**src/rtl/spi_pkg.sv**
```systemverilog
// Shared types and helpers for the SPI master to AXI-Stream bridge.
package spi_pkg;

    typedef logic [7:0] byte_t;

    typedef enum logic [2:0] {
        IDLE,
        CS_SETUP,
        LOAD,
        SHIFT,
        STALL,
        CS_HOLD,
        CS_GAP
    } spi_state_e;

    function automatic int bits_per_byte(input int lanes);
        return 8 / lanes;
    endfunction

endpackage

```
**src/rtl/spi_sck_gen.sv**
```systemverilog
// Half-period divider and SCK register. While not shifting, SCK sits at the
// idle level; while shifting, every terminal count toggles it.
module spi_sck_gen #(
    parameter int DIV_W = 8
) (
    input  logic             clk,
    input  logic             resn,
    input  logic             run,
    input  logic             shift,
    input  logic [DIV_W-1:0] div,
    input  logic             idle_lvl,
    output logic             tick,
    output logic             lead,
    output logic             trail,
    output logic             sck
);

    logic [DIV_W-1:0] cnt;
    logic             phase;

    assign tick  = run && (cnt == div);
    assign lead  = shift && tick && !phase;
    assign trail = shift && tick && phase;

    // Counter rests at zero whenever not running, so every timed state starts fresh.
    always_ff @(posedge clk or negedge resn) begin
        if (!resn) begin
            cnt   <= '0;
            phase <= 1'b0;
            sck   <= 1'b0;
        end else begin
            if (!run || tick) cnt <= '0;
            else              cnt <= cnt + DIV_W'(1);

            if (!shift) begin
                phase <= 1'b0;
                sck   <= idle_lvl;
            end else if (tick) begin
                phase <= ~phase;
                sck   <= ~sck;
            end
        end
    end

endmodule

```
**src/rtl/spi_axis_if_v2.sv**
```systemverilog
// SPI master with runtime mode, 1/2/4 lanes and multiple chip selects,
// bridging an AXIS byte source (MOSI) and an AXIS byte sink (MISO).
module spi_axis_if_v2
    import spi_pkg::*;
#(
    parameter int LANES     = 1,
    parameter int MSB_FIRST = 0,
    parameter int DIV_W     = 8,
    parameter int N_CS      = 1,
    localparam int CS_W     = (N_CS > 1) ? $clog2(N_CS) : 1
) (
    input  logic             clk,
    input  logic             resn,
    input  logic             enable,
    input  logic [DIV_W-1:0] clk_div,
    input  logic             cpol,
    input  logic             cpha,
    input  logic [CS_W-1:0]  cs_sel,
    input  logic [7:0]       s_axis_tdata,
    input  logic             s_axis_tvalid,
    output logic             s_axis_tready,
    output logic [7:0]       m_axis_tdata,
    output logic             m_axis_tvalid,
    input  logic             m_axis_tready,
    output logic [N_CS-1:0]  spi_csn,
    output logic             spi_clk,
    output logic [LANES-1:0] spi_mosi,
    input  logic [LANES-1:0] spi_miso,
    output logic             busy,
    output logic [15:0]      frame_bytes
);

    if (LANES != 1 && LANES != 2 && LANES != 4) begin : g_lanes_chk
        $error("spi_axis_if_v2: LANES must be 1, 2 or 4");
    end

    localparam int             BPB    = bits_per_byte(LANES);
    localparam logic [N_CS-1:0] CS_ONE = N_CS'(1);

    spi_state_e       state;
    logic             cpol_q, cpha_q;
    logic [DIV_W-1:0] div_q;
    byte_t            tx_sr, rx_sr, hold_q, rx_shift, tx_next, rx_cur;
    logic [2:0]       trail_cnt;
    logic             tick, lead, trail, start, run, in_shift, idle_lvl;
    logic             sample, shift_out, done;

    assign start    = (state == IDLE) && (s_axis_tvalid || enable);
    assign run      = (state == CS_SETUP) || (state == SHIFT) ||
                      (state == CS_HOLD)  || (state == CS_GAP);
    assign in_shift = (state == SHIFT);
    // New cpol reaches SCK on the same edge that drops csn.
    assign idle_lvl = start ? cpol : cpol_q;

    assign busy          = (state != IDLE);
    assign s_axis_tready = (state == LOAD) && s_axis_tvalid;

    if (MSB_FIRST != 0) begin : g_msb
        assign spi_mosi = tx_sr[7 -: LANES];
        assign rx_shift = {rx_sr[7-LANES:0], spi_miso};
        assign tx_next  = tx_sr << LANES;
    end else begin : g_lsb
        assign spi_mosi = tx_sr[LANES-1:0];
        assign rx_shift = {spi_miso, rx_sr[7:LANES]};
        assign tx_next  = tx_sr >> LANES;
    end

    // cpha=1 keeps the first group on MOSI through the first leading edge.
    assign sample    = cpha_q ? trail : lead;
    assign shift_out = cpha_q ? (lead && trail_cnt != 3'd0) : trail;
    assign done      = trail && (trail_cnt == 3'(BPB - 1));
    assign rx_cur    = sample ? rx_shift : rx_sr;

    spi_sck_gen #(.DIV_W(DIV_W)) u_sck (
        .clk      (clk),
        .resn     (resn),
        .run      (run),
        .shift    (in_shift),
        .div      (div_q),
        .idle_lvl (idle_lvl),
        .tick     (tick),
        .lead     (lead),
        .trail    (trail),
        .sck      (spi_clk)
    );

    always_ff @(posedge clk or negedge resn) begin
        if (!resn) begin
            state         <= IDLE;
            cpol_q        <= 1'b0;
            cpha_q        <= 1'b0;
            div_q         <= '0;
            spi_csn       <= '1;
            tx_sr         <= '0;
            rx_sr         <= '0;
            hold_q        <= '0;
            trail_cnt     <= '0;
            m_axis_tdata  <= '0;
            m_axis_tvalid <= 1'b0;
            frame_bytes   <= '0;
        end else begin
            if (m_axis_tvalid && m_axis_tready) m_axis_tvalid <= 1'b0;

            case (state)
                IDLE: if (start) begin
                    cpol_q      <= cpol;
                    cpha_q      <= cpha;
                    div_q       <= clk_div;
                    spi_csn     <= ~(CS_ONE << cs_sel);
                    frame_bytes <= '0;
                    state       <= CS_SETUP;
                end
                CS_SETUP: if (tick) state <= LOAD;
                LOAD: begin
                    trail_cnt <= '0;
                    if (s_axis_tvalid) begin
                        tx_sr <= s_axis_tdata;
                        state <= SHIFT;
                    end else if (enable) begin
                        tx_sr <= '0;
                        state <= SHIFT;
                    end else begin
                        tx_sr <= '0;
                        state <= CS_HOLD;
                    end
                end
                SHIFT: begin
                    if (sample)    rx_sr     <= rx_shift;
                    if (shift_out) tx_sr     <= tx_next;
                    if (trail)     trail_cnt <= trail_cnt + 3'd1;
                    if (done) begin
                        if (frame_bytes != 16'hFFFF) frame_bytes <= frame_bytes + 16'd1;
                        if (m_axis_tvalid && !m_axis_tready) begin
                            hold_q <= rx_cur;
                            state  <= STALL;
                        end else begin
                            m_axis_tdata  <= rx_cur;
                            m_axis_tvalid <= 1'b1;
                            state         <= LOAD;
                        end
                    end
                end
                STALL: if (m_axis_tready) begin
                    m_axis_tdata  <= hold_q;
                    m_axis_tvalid <= 1'b1;
                    state         <= LOAD;
                end
                CS_HOLD: if (tick) begin
                    spi_csn <= '1;
                    state   <= CS_GAP;
                end
                CS_GAP: if (tick) state <= IDLE;
                default: state <= IDLE;
            endcase
        end
    end

endmodule

```
**config.mk**
```make
export PLATFORM = asap7
export DESIGN_NAME = spi_axis_if_v2
export DESIGN_NICKNAME = d
export VERILOG_FILES = /design/src/rtl/spi_pkg.sv /design/src/rtl/spi_sck_gen.sv /design/src/rtl/spi_axis_if_v2.sv
export SDC_FILE = /design/constraint.sdc
export NUM_CORES = 1
export LEC_CHECK = 0
export ABC_AREA = 1
export BUFFER_PORTS_ARGS = -buffer_cell BUFx2_ASAP7_75t_R
export CELL_PAD_IN_SITES_DETAIL_PLACEMENT = 1
export CELL_PAD_IN_SITES_GLOBAL_PLACEMENT = 1
export CORE_MARGIN = 1.5
export CORE_UTILIZATION = 38
export CORNER = WC
export DETAILED_ROUTE_END_ITERATION = 12
export HOLD_SLACK_MARGIN = 3.0
export PLACE_DENSITY_LB_ADDON = 0.1
export SYNTH_ARGS = -nofsm -noshare
export SYNTH_HDL_FRONTEND = slang
export SYNTH_SLANG_ARGS = --single-unit
```
**constraint.sdc**
```tcl
# times in ps, capacitances in fF
create_clock -name clk -period 1280 [get_ports clk]
set_clock_uncertainty 15 [all_clocks]
set_input_delay 192 -clock clk [delete_from_list [all_inputs] [get_ports clk]]
set_output_delay 192 -clock clk [all_outputs]
set_load 2 [all_outputs]
```
======== After elaboration in Yosys (flattened, before gate mapping) ========
Cells that the tools add are included.
cells by class
  reduce and logical (&&, ||, !) cells .... 33
  $mul .................................... 0
  shift-type cells ........................ 1
  equal/unequal tests ..................... 20
  divide/modulo/power cells ............... 0
  bitwise gates (word level) .............. 3
  $add $sub $neg .......................... 3
  multiplexer cells ....................... 40
  $lt $le $gt $ge ......................... 0
operators with widths
  kind                                                   number
  two-way mux 8 bit                                      7
  two-way mux 16 bit                                     3
  case mux 16 bit (2 select lines)                       1
  case mux 8 bit (2 select lines)                        2
  two-way mux 3 bit                                      10
  case mux 3 bit (7 select lines)                        1
  adder 16 x 1 -> 16 bit, second input constant          1
  inequality test 16 bit, second input constant          1
  inequality test 2 bit, second input constant           8
  two-way mux 1 bit                                      13
  equality test 3 bit, second input constant             4
  logical AND 1 bit                                      10
  adder 8 x 1 -> 8 bit, second input constant            1
  equality test 8 bit                                    1
  AND reduction 4 bit                                    2
  nonzero test 2 bit                                     4
  equality test 3 x 2 -> 1 bit, second input constant    2
  inequality test 2 x 1 -> 1 bit, second input constant  3
  case mux 3 bit (2 select lines)                        1
  AND reduction 2 bit                                    3
  AND reduction 3 bit                                    2
  AND reduction 6 bit                                    1
  nonzero test 3 bit                                     2
  logical OR 1 bit                                       5
  7 further kinds                                        12
word-level totals
  register bits after elaboration ......... 76
  input port bits ......................... 25
  output and inout bits ................... 30
  ROM bits ................................ 0
  memories ................................ 0
  bits in latches ......................... 0
  RAM bits ................................ 0
  word-level logic and storage cells ...... 115

======== Depth between registers and ports, before layout ========
Gate-level depths: netlist of the first run.
  word-level depth ........................ 12
  mapped depth ............................ 11
  gate-level depth less buffers ........... 10

======== Modules after synthesis ========
From an unflattened synthesis of the first run, not the netlist that was laid out.
second synthesis, totals
  cell total of the unflattened synthesis .. 520
  area total of the unflattened synthesis .. 70.961 sq um
by module, submodules not included
  module          area an instance (sq um)  seq. area each (sq um)  cells each  instances
  spi_axis_if_v2  60.609                    25.019                  450         1
  spi_sck_gen     10.352                    3.791                   70          1

======== Worst setup path after synthesis of the first run ========
OpenSTA, ideal clock, no wires.
  path kind ............................... flip-flop to flip-flop
  start point ............................. register u_sck.cnt[0]
  end point ............................... register frame_bytes[4]
  stages on the path, launching flop included .. 11
  path slack .............................. 782.2 ps
  setup time .............................. 33.9 ps
  path buffers ............................ 1
  arrival ................................. 448.9 ps
  cell sequence ........................... DFFASRHQNx1 -> XOR2x2 -> NOR2x1 -> NAND2x2 -> NOR2x2 -> NAND2x1 -> OA21x2 -> NOR2x2 -> BUFx6f -> NOR2x1 -> AO21x2
on the way
  cells in the longest elaborated chain, start to end .. 7
RTL lines
  item                             RTL line               RTL
  start: declaration               spi_sck_gen.sv:18      logic [DIV_W-1:0] cnt;
  start signal: assignment         spi_sck_gen.sv:33      else cnt <= cnt + DIV_W'(1);
  equality test 8 bit              spi_sck_gen.sv:21      assign tick = run && (cnt == div);
  logical AND 1 bit                spi_sck_gen.sv:21
  logical AND 1 bit (2 in series)  spi_sck_gen.sv:23      assign trail = shift && tick && phase;
  logical AND 1 bit                spi_axis_if_v2.sv:71   assign done = trail && (trail_cnt == 3'(BPB - 1));
  inequality test 2 bit (no line)  --
  AND reduction 4 bit (no line)    --
  end signal: assignment           spi_axis_if_v2.sv:132  if (frame_bytes != 16'hFFFF) frame_bytes <= frame_bytes + 16'd1;
  end: declaration                 spi_axis_if_v2.sv:30   output logic [15:0] frame_bytes
Every way passes these cells.
A chain may end at the register's enable or synchronous reset.

======== Worst setup path in the final report of the first run ========
  start point ............................. register state[0]
  end point ............................... register frame_bytes[11]
on the way
  cells in the longest elaborated chain, start to end .. 10
RTL lines
  item                                                                                 RTL line                                                           RTL
  start: declaration                                                                   spi_axis_if_v2.sv:40                                               spi_state_e state;
  start signal: assignment                                                             spi_axis_if_v2.sv:89                                               state <= IDLE;
  start signal: assignment                                                             spi_axis_if_v2.sv:111                                              state <= CS_SETUP;
  start signal: assignment                                                             spi_axis_if_v2.sv:113                                              CS_SETUP: if (tick) state <= LOAD;
  equality test 3 x 1 -> 1 bit / equality test 3 x 2 -> 1 bit (equally long branches)  spi_axis_if_v2.sv:49, spi_axis_if_v2.sv:51, spi_axis_if_v2.sv:104
  logical OR 1 bit (2 in series)                                                       spi_axis_if_v2.sv:49                                               assign run = (state == CS_SETUP) || (state == SHIFT) ||
  logical OR 1 bit                                                                     spi_axis_if_v2.sv:50                                               (state == CS_HOLD) || (state == CS_GAP);
  logical AND 1 bit                                                                    spi_sck_gen.sv:21
  logical AND 1 bit (2 in series)                                                      spi_sck_gen.sv:23
  logical AND 1 bit                                                                    spi_axis_if_v2.sv:71
  inequality test 2 bit (no line)                                                      --
  AND reduction 4 bit (no line)                                                        --
Several ways; a longest one is shown, not always the timed one.

==> results of run 1 <==
==> through the flow <==
stage	area (um^2)	hold slack [ps]	total power [uW]	worst slack (ps)	instances
after global routing	79.7	68.1	240	615	715
after floorplan	72.2	64.4	178	782	559
after global placement	78.0	66.8	192	613	700
final	79.7	65.9	228	645	715
after detailed placement	78.0	67.3	194	601	700
after CTS	79.7	66.9	231	645	715
==> layer usage <==
metal	part of all wire (%)	GRT usage [%]	vias to the layer above	wire length, um
M5	3.6	2.17	0	48
M4	6.0	1.85	41	80
M1	-	-	1748	-
M7	0	0	-	0
M2	42	14.1	2535	560
M6	0	0	0	0
M3	48	12.3	133	643
==> worst max-delay path: stages (launching register included) <==
cell         delay (ps)
DFFASRHQNx1         126
AND2x2               60
NAND2x2              21
AOI21x1              24
BUFx2                99
INVx1                33
OA21x2               40
NOR2x2               88
INVx2                53
NAND2x1              36
OAI21x1              20
==> registers in the layout, indices dropped and copies added, names as in the netlist, 3 cells and up <==
name and cells:
div_q 8, trail_cnt 3, tx_sr 8, frame_bytes 16
state 3, m_axis_tdata 8, hold_q 8, rx_sr 8
u_sck.cnt 8
==> worst min path at each step <==
stage | end | slack [ps] | cells past startpoint
floorplan | tx_sr[7] | 64 | 1
global placement | tx_sr[0] | 67 | 1
detailed placement | tx_sr[1] | 67 | 1
CTS | tx_sr[1] | 67 | 1
global route | tx_sr[1] | 68 | 1
finish | tx_sr[1] | 66 | 1
==> logic make-up after synthesis <==
logic type | Yosys count
simple gates | 197
compound gates | 111
buf+inv | 78
flops | 76
xor+xnor | 21
other cells | 1
==> area by class of cell <==
cell class	count	area [um^2]	area share, %
Clock buffer	12	1.47	1.85
Clock inverter	3	0.233	0.293
Inverter	64	2.95	3.69
Multi-Input combinational cell	329	35.9	45.0
Sequential cell	76	28.8	36.1
Tap cell	98	2.86	3.58
Tie cell	76	3.32	4.17
Timing Repair Buffer	57	4.17	5.23
==> report_power, final <==
| group | internal [uW] | leakage [uW] | switching, uW | total, uW |
|---|---|---|---|---|
| registers | 62.6 | 0.160 | 13.9 | 76.6 |
| logic | 48.4 | 0.615 | 66.1 | 115 |
| clock network | 17.4 | 0.0292 | 19.4 | 36.7 |
| total | 128 | 0.805 | 99.3 | 228 |
==> synthesized netlist by cell type, drive strengths merged <==
cell type and n:
AO21 34, NOR2 68, XNOR2 9, OR3 16, TIEHI 1, OR4 1
AO22 7, AO31 8, BUF 14, OR2 1, AO221 3, XOR2 12
AND4 1, NAND2 42, OAI22 2, DFFASRHQN 76, OA21 9, NOR3 5
AND3 20, AND2 30, AOI21 17, OAI21 30, OA211 1, INV 64
NAND3 13
==> flow_summary.toml, run 1 <==
[status]
status = "complete, no violations"

[die]
die-area_um2 = 271
ios = 55
die_w_um = 16.5
core.rowCount = 49
core_um2 = 178
start_util_pct = 38.7
dieHeight_um = 16.5

[route]
wire_per_inst_um = 1.86
vias_per_cell = 6.23
first_pass_iters = 4
drt_iter0_drc = 107
ant_nets = 0
routed_wl_um = 1330
vias = 4457
route.detailed.drc = 0

[worst_setup_path]
path_max_fanout = 27
reg2reg_from = "state[0]"
end_kind = "register"
crit_end = "frame_bytes[11]"
r2r_slack_ps = 645
r2r-end = "frame_bytes[11]"
worstPathArrival_ps = 704
startpoint_type = "register"
worstSetupStartpoint = "state[0]"
r2r_cells = 10
cp.required_ps = 1349
crit_type = "reg2reg"

[logic_synthesis]
synth-simple-area-share_pct = 28.2
seq_area_frac_synth_pct = 41.8
yosys.area.top_type_share_pct = 41.8
synth_fa_ha_area_share_pct = 0
synthDistinctLibCells = 33
synthCells = 484
yosysWarnings = 1
synth.area.top_cells = "DFFASRHQNx1 (42%), NOR2x1 (8.1%), OAI21x1 (5.1%)"
netlist_area_um2 = 68.9
synth_compound_area_share_pct = 19.0
syn_avg_cell_area_um2 = 0.142
synth_comb_area_leader = "simple AND/OR/NAND/NOR gates"
ys_ff_latch = 76
synth_xor_area_share_pct = 4.89
synth_top_area_cell = "DFFASRHQNx1"

[clocking]
clk_latency_ps = 94
htreeDepth = 3
clock-sinks = 76
clk_pin_slew_ps = 37
post_cts_resized = 0
hold_buffers = 0
numCtsBuffers = 9
clock_path_buffers = 2
cts_tree = "done"
root_buffer = "BUFx4"
cts_setup_buffers = 0

[finish]
area_growth_pct = 15.7
nNetsFinal = 638
insertedDiodeCount = 0
final_cell_mix = "DFFASRHQNx1 (76), TIEHIx1 (76), NOR2x1 (64)"
fill_cells = 1165
final_core_util_pct = 44.8
drive_gt1_share_pct = 27.9

[min_path]
holdCritPathClass = "reg2reg"
worstHoldStart = "tx_sr[1]"

[placement]
dp_hpwl_um = 1010
portBuffers = 54
gp_congestion = 0.550

[timing]
fin_tns_setup_ps = 0
finalMaxSlewViolations = 0
clock.fmax_mhz = 1580
relSlewSlack_pct = 18.1
hold_viol = 0
post-route-min-period_ps = 635
tightest_slew_ps = 262
finalSetupViolCount = 0
rsz0062_at_grt = "false"
timing.final.crit_share_pct = 49.6

[global_routing]
grt_usage_pct = 6.21
grt_first_pass_wirelength_um = 2160
grt_remaining_overflow = 0
grt_pass1_vias = 4479
grt_max_degree = 44

[pwr]
p_per_area_nw_per_um2 = 2870
p_leak_uw = 0.805
ir_worst_vdd_uv = 661

[run]
cap_viol_max_count = 0
Note: power is estimated with default switching activity, not from simulation.
==> inputs of run 2 (changes only) <==
==> constraint.sdc (replaced) <==
# times in ps, capacitances in fF
create_clock -name clk -period 570 [get_ports clk]
set_clock_uncertainty 15 [all_clocks]
set_input_delay 85.5 -clock clk [delete_from_list [all_inputs] [get_ports clk]]
set_output_delay 85.5 -clock clk [all_outputs]
set_load 2 [all_outputs]
==> run 2 against run 1 <==
  * Routed wire length fell by 0.60%
  * Critical endpoint is now frame_bytes[1]
  * Combinational power rose by 140%
  * Via count rose by 2.6%
  * Sequential share of layout area fell by 1.1 points
  * Critical path depth did not move
  * Non-clock buffer count rose by 33
  * Worst setup slack got worse by 620 ps
==> flow_summary.toml, run 2 (synthesis gave the netlist of run 1 again) <==
[pwr]
p_leak_uw = 0.852
p_per_area_nw_per_um2 = 6350
ir_worst_vdd_uv = 2060
finalPower_uw = 523

[worst_setup_path]
r2r_slack_ps = 28
cpMaxStageDelayCell = "DFFASRHQNx1"
cpPeakStageDelay_ps = 116
cp_num_buf_inv = 1
startpoint_type = "register"
r2r-end = "frame_bytes[1]"
crit_family = "simple AND/OR/NAND/NOR gates"
cp.required_ps = 619
r2r_cells = 10
worstPathArrival_ps = 591
crit_type = "reg2reg"
end_kind = "register"
path_max_fanout = 16
reg2reg_from = "div_q[4]"
cp_cell_sequence = "XOR2x2 > NOR2x1 > NAND2x2 > NOR2x2 > NAND2x1 > OA21x2 > NOR2x2 > BUFx6f > NOR2x1 > AO21x2"

[timing]
post-route-min-period_ps = 542
hold_viol = 0
timing.final.crit_share_pct = 95.2
tightest_slew_ps = 229
rsz0062_at_grt = "false"
clock.fmax_mhz = 1840
finalMaxSlewViolations = 0
fin_tns_setup_ps = 0
fin_ws_ps = 27.5
finalSetupViolCount = 0
relSlewSlack_pct = 28.5

[route]
vias = 4574
vias_per_cell = 6.11
first_pass_iters = 4
drt_iter0_drc = 62
route.detailed.drc = 0
ant_nets = 0
routed_wl_um = 1320
wire_per_inst_um = 1.77

[finish]
fill_cells = 1194
largest_register_ff_count = 16
final_common_cell = "BUFx2"
nNetsFinal = 671
drive_gt1_share_pct = 31.5
insertedDiodeCount = 0
top_register = "frame_bytes"
area_growth_pct = 19.5
final_cell_mix = "BUFx2 (84), DFFASRHQNx1 (76), TIEHIx1 (76)"

[clocking]
cts_tree = "done"
clk_pin_slew_ps = 37
htreeDepth = 3
numCtsBuffers = 9
clock-sinks = 76
clock_path_buffers = 2
clk_latency_ps = 94
post_cts_resized = 0
root_buffer = "BUFx4"

[global_routing]
grt_remaining_overflow = 0
grt_first_pass_wirelength_um = 2180
grt_max_degree = 43
grt_pass1_vias = 4431
grt_usage_pct = 6.25

[placement]
place_ws_ps = 33.7
dp_hpwl_um = 1030
portBuffers = 54
gp_congestion = 0.545

[min_path]
hold_depth = 2
holdCritPathClass = "in2reg"
worstHoldEndpoint = "cpol_q"
worstHoldStart = "cpol"

[die]
die-area_um2 = 271
core.rowCount = 49
start_util_pct = 38.7
core_um2 = 178
dieHeight_um = 16.5
ios = 55
die_w_um = 16.5

[status]
status = "complete, no violations"

[run]
cap_viol_max_count = 0
==> run 2: changes by cell type in the layout (fill, tap and decap cells not counted), sizes merged <==
| cell | delta |
|---|---|
| BUF | +33 |
==> run 2: cell type report <==
type,count,area [um^2],area share [%]
flip-flops and latches,76,28.8,35.0
tie cells,76,3.32,4.04
multi-input cells,329,35.9,43.6
well taps,98,2.86,3.47
clock inverters,3,0.248,0.301
repair buffers,90,6.81,8.28
clock buffers,12,1.37,1.67
inverters,64,2.95,3.58
==> run 2: layer usage <==
layer	wire length, um	vias up	track usage (%)
M3	633	143	12.2
M4	70	39	1.54
M1	-	1814	-
M6	0	0	0
M5	44	0	1.84
M7	0	-	0
M2	575	2578	14.9
==> run 2: worst max path at each step <==
stage	from	end	slack, ps	cells past startpoint
after CTS	div_q[4]	frame_bytes[1]	27	10
after detailed placement	div_q[4]	frame_bytes[12]	34	10
final	div_q[4]	frame_bytes[1]	28	10
after floorplan	u_sck.cnt[0]	frame_bytes[4]	72	10
after global routing	state[2]	m_axis_tdata[2]	12	8
after global placement	u_sck.cnt[5]	m_axis_tdata[4]	39	10
==> run 2: where the power goes <==
group	internal [uW]	switching [uW]	leakage (uW)
Sequential	141	25.4	0.160
Clock	35.9	43.4	0.0272
Combinational	120	157	0.664
==> run 2: timing repair <==
action / CTS / global route
hold buffers: 9 / 1
hold endpoints to repair: 9 / 5
setup buffers: 0 / 0
==> run 2: per-stage QoR <==
| stage | cell area, um^2 | cells | utilization [%] | hold WS [ps] |
|---|---|---|---|---|
| final | 82.3 | 748 | 46.3 | 11.7 |
| after global routing | 82.3 | 748 | 46.3 | 6.02 |
| after CTS | 82.2 | 747 | 46.2 | 4.78 |
| after detailed placement | 79.9 | 723 | 44.9 | 68.0 |
| after global placement | 79.9 | 723 | 44.9 | 66.6 |
| after floorplan | 72.2 | 559 | - | 27.7 |
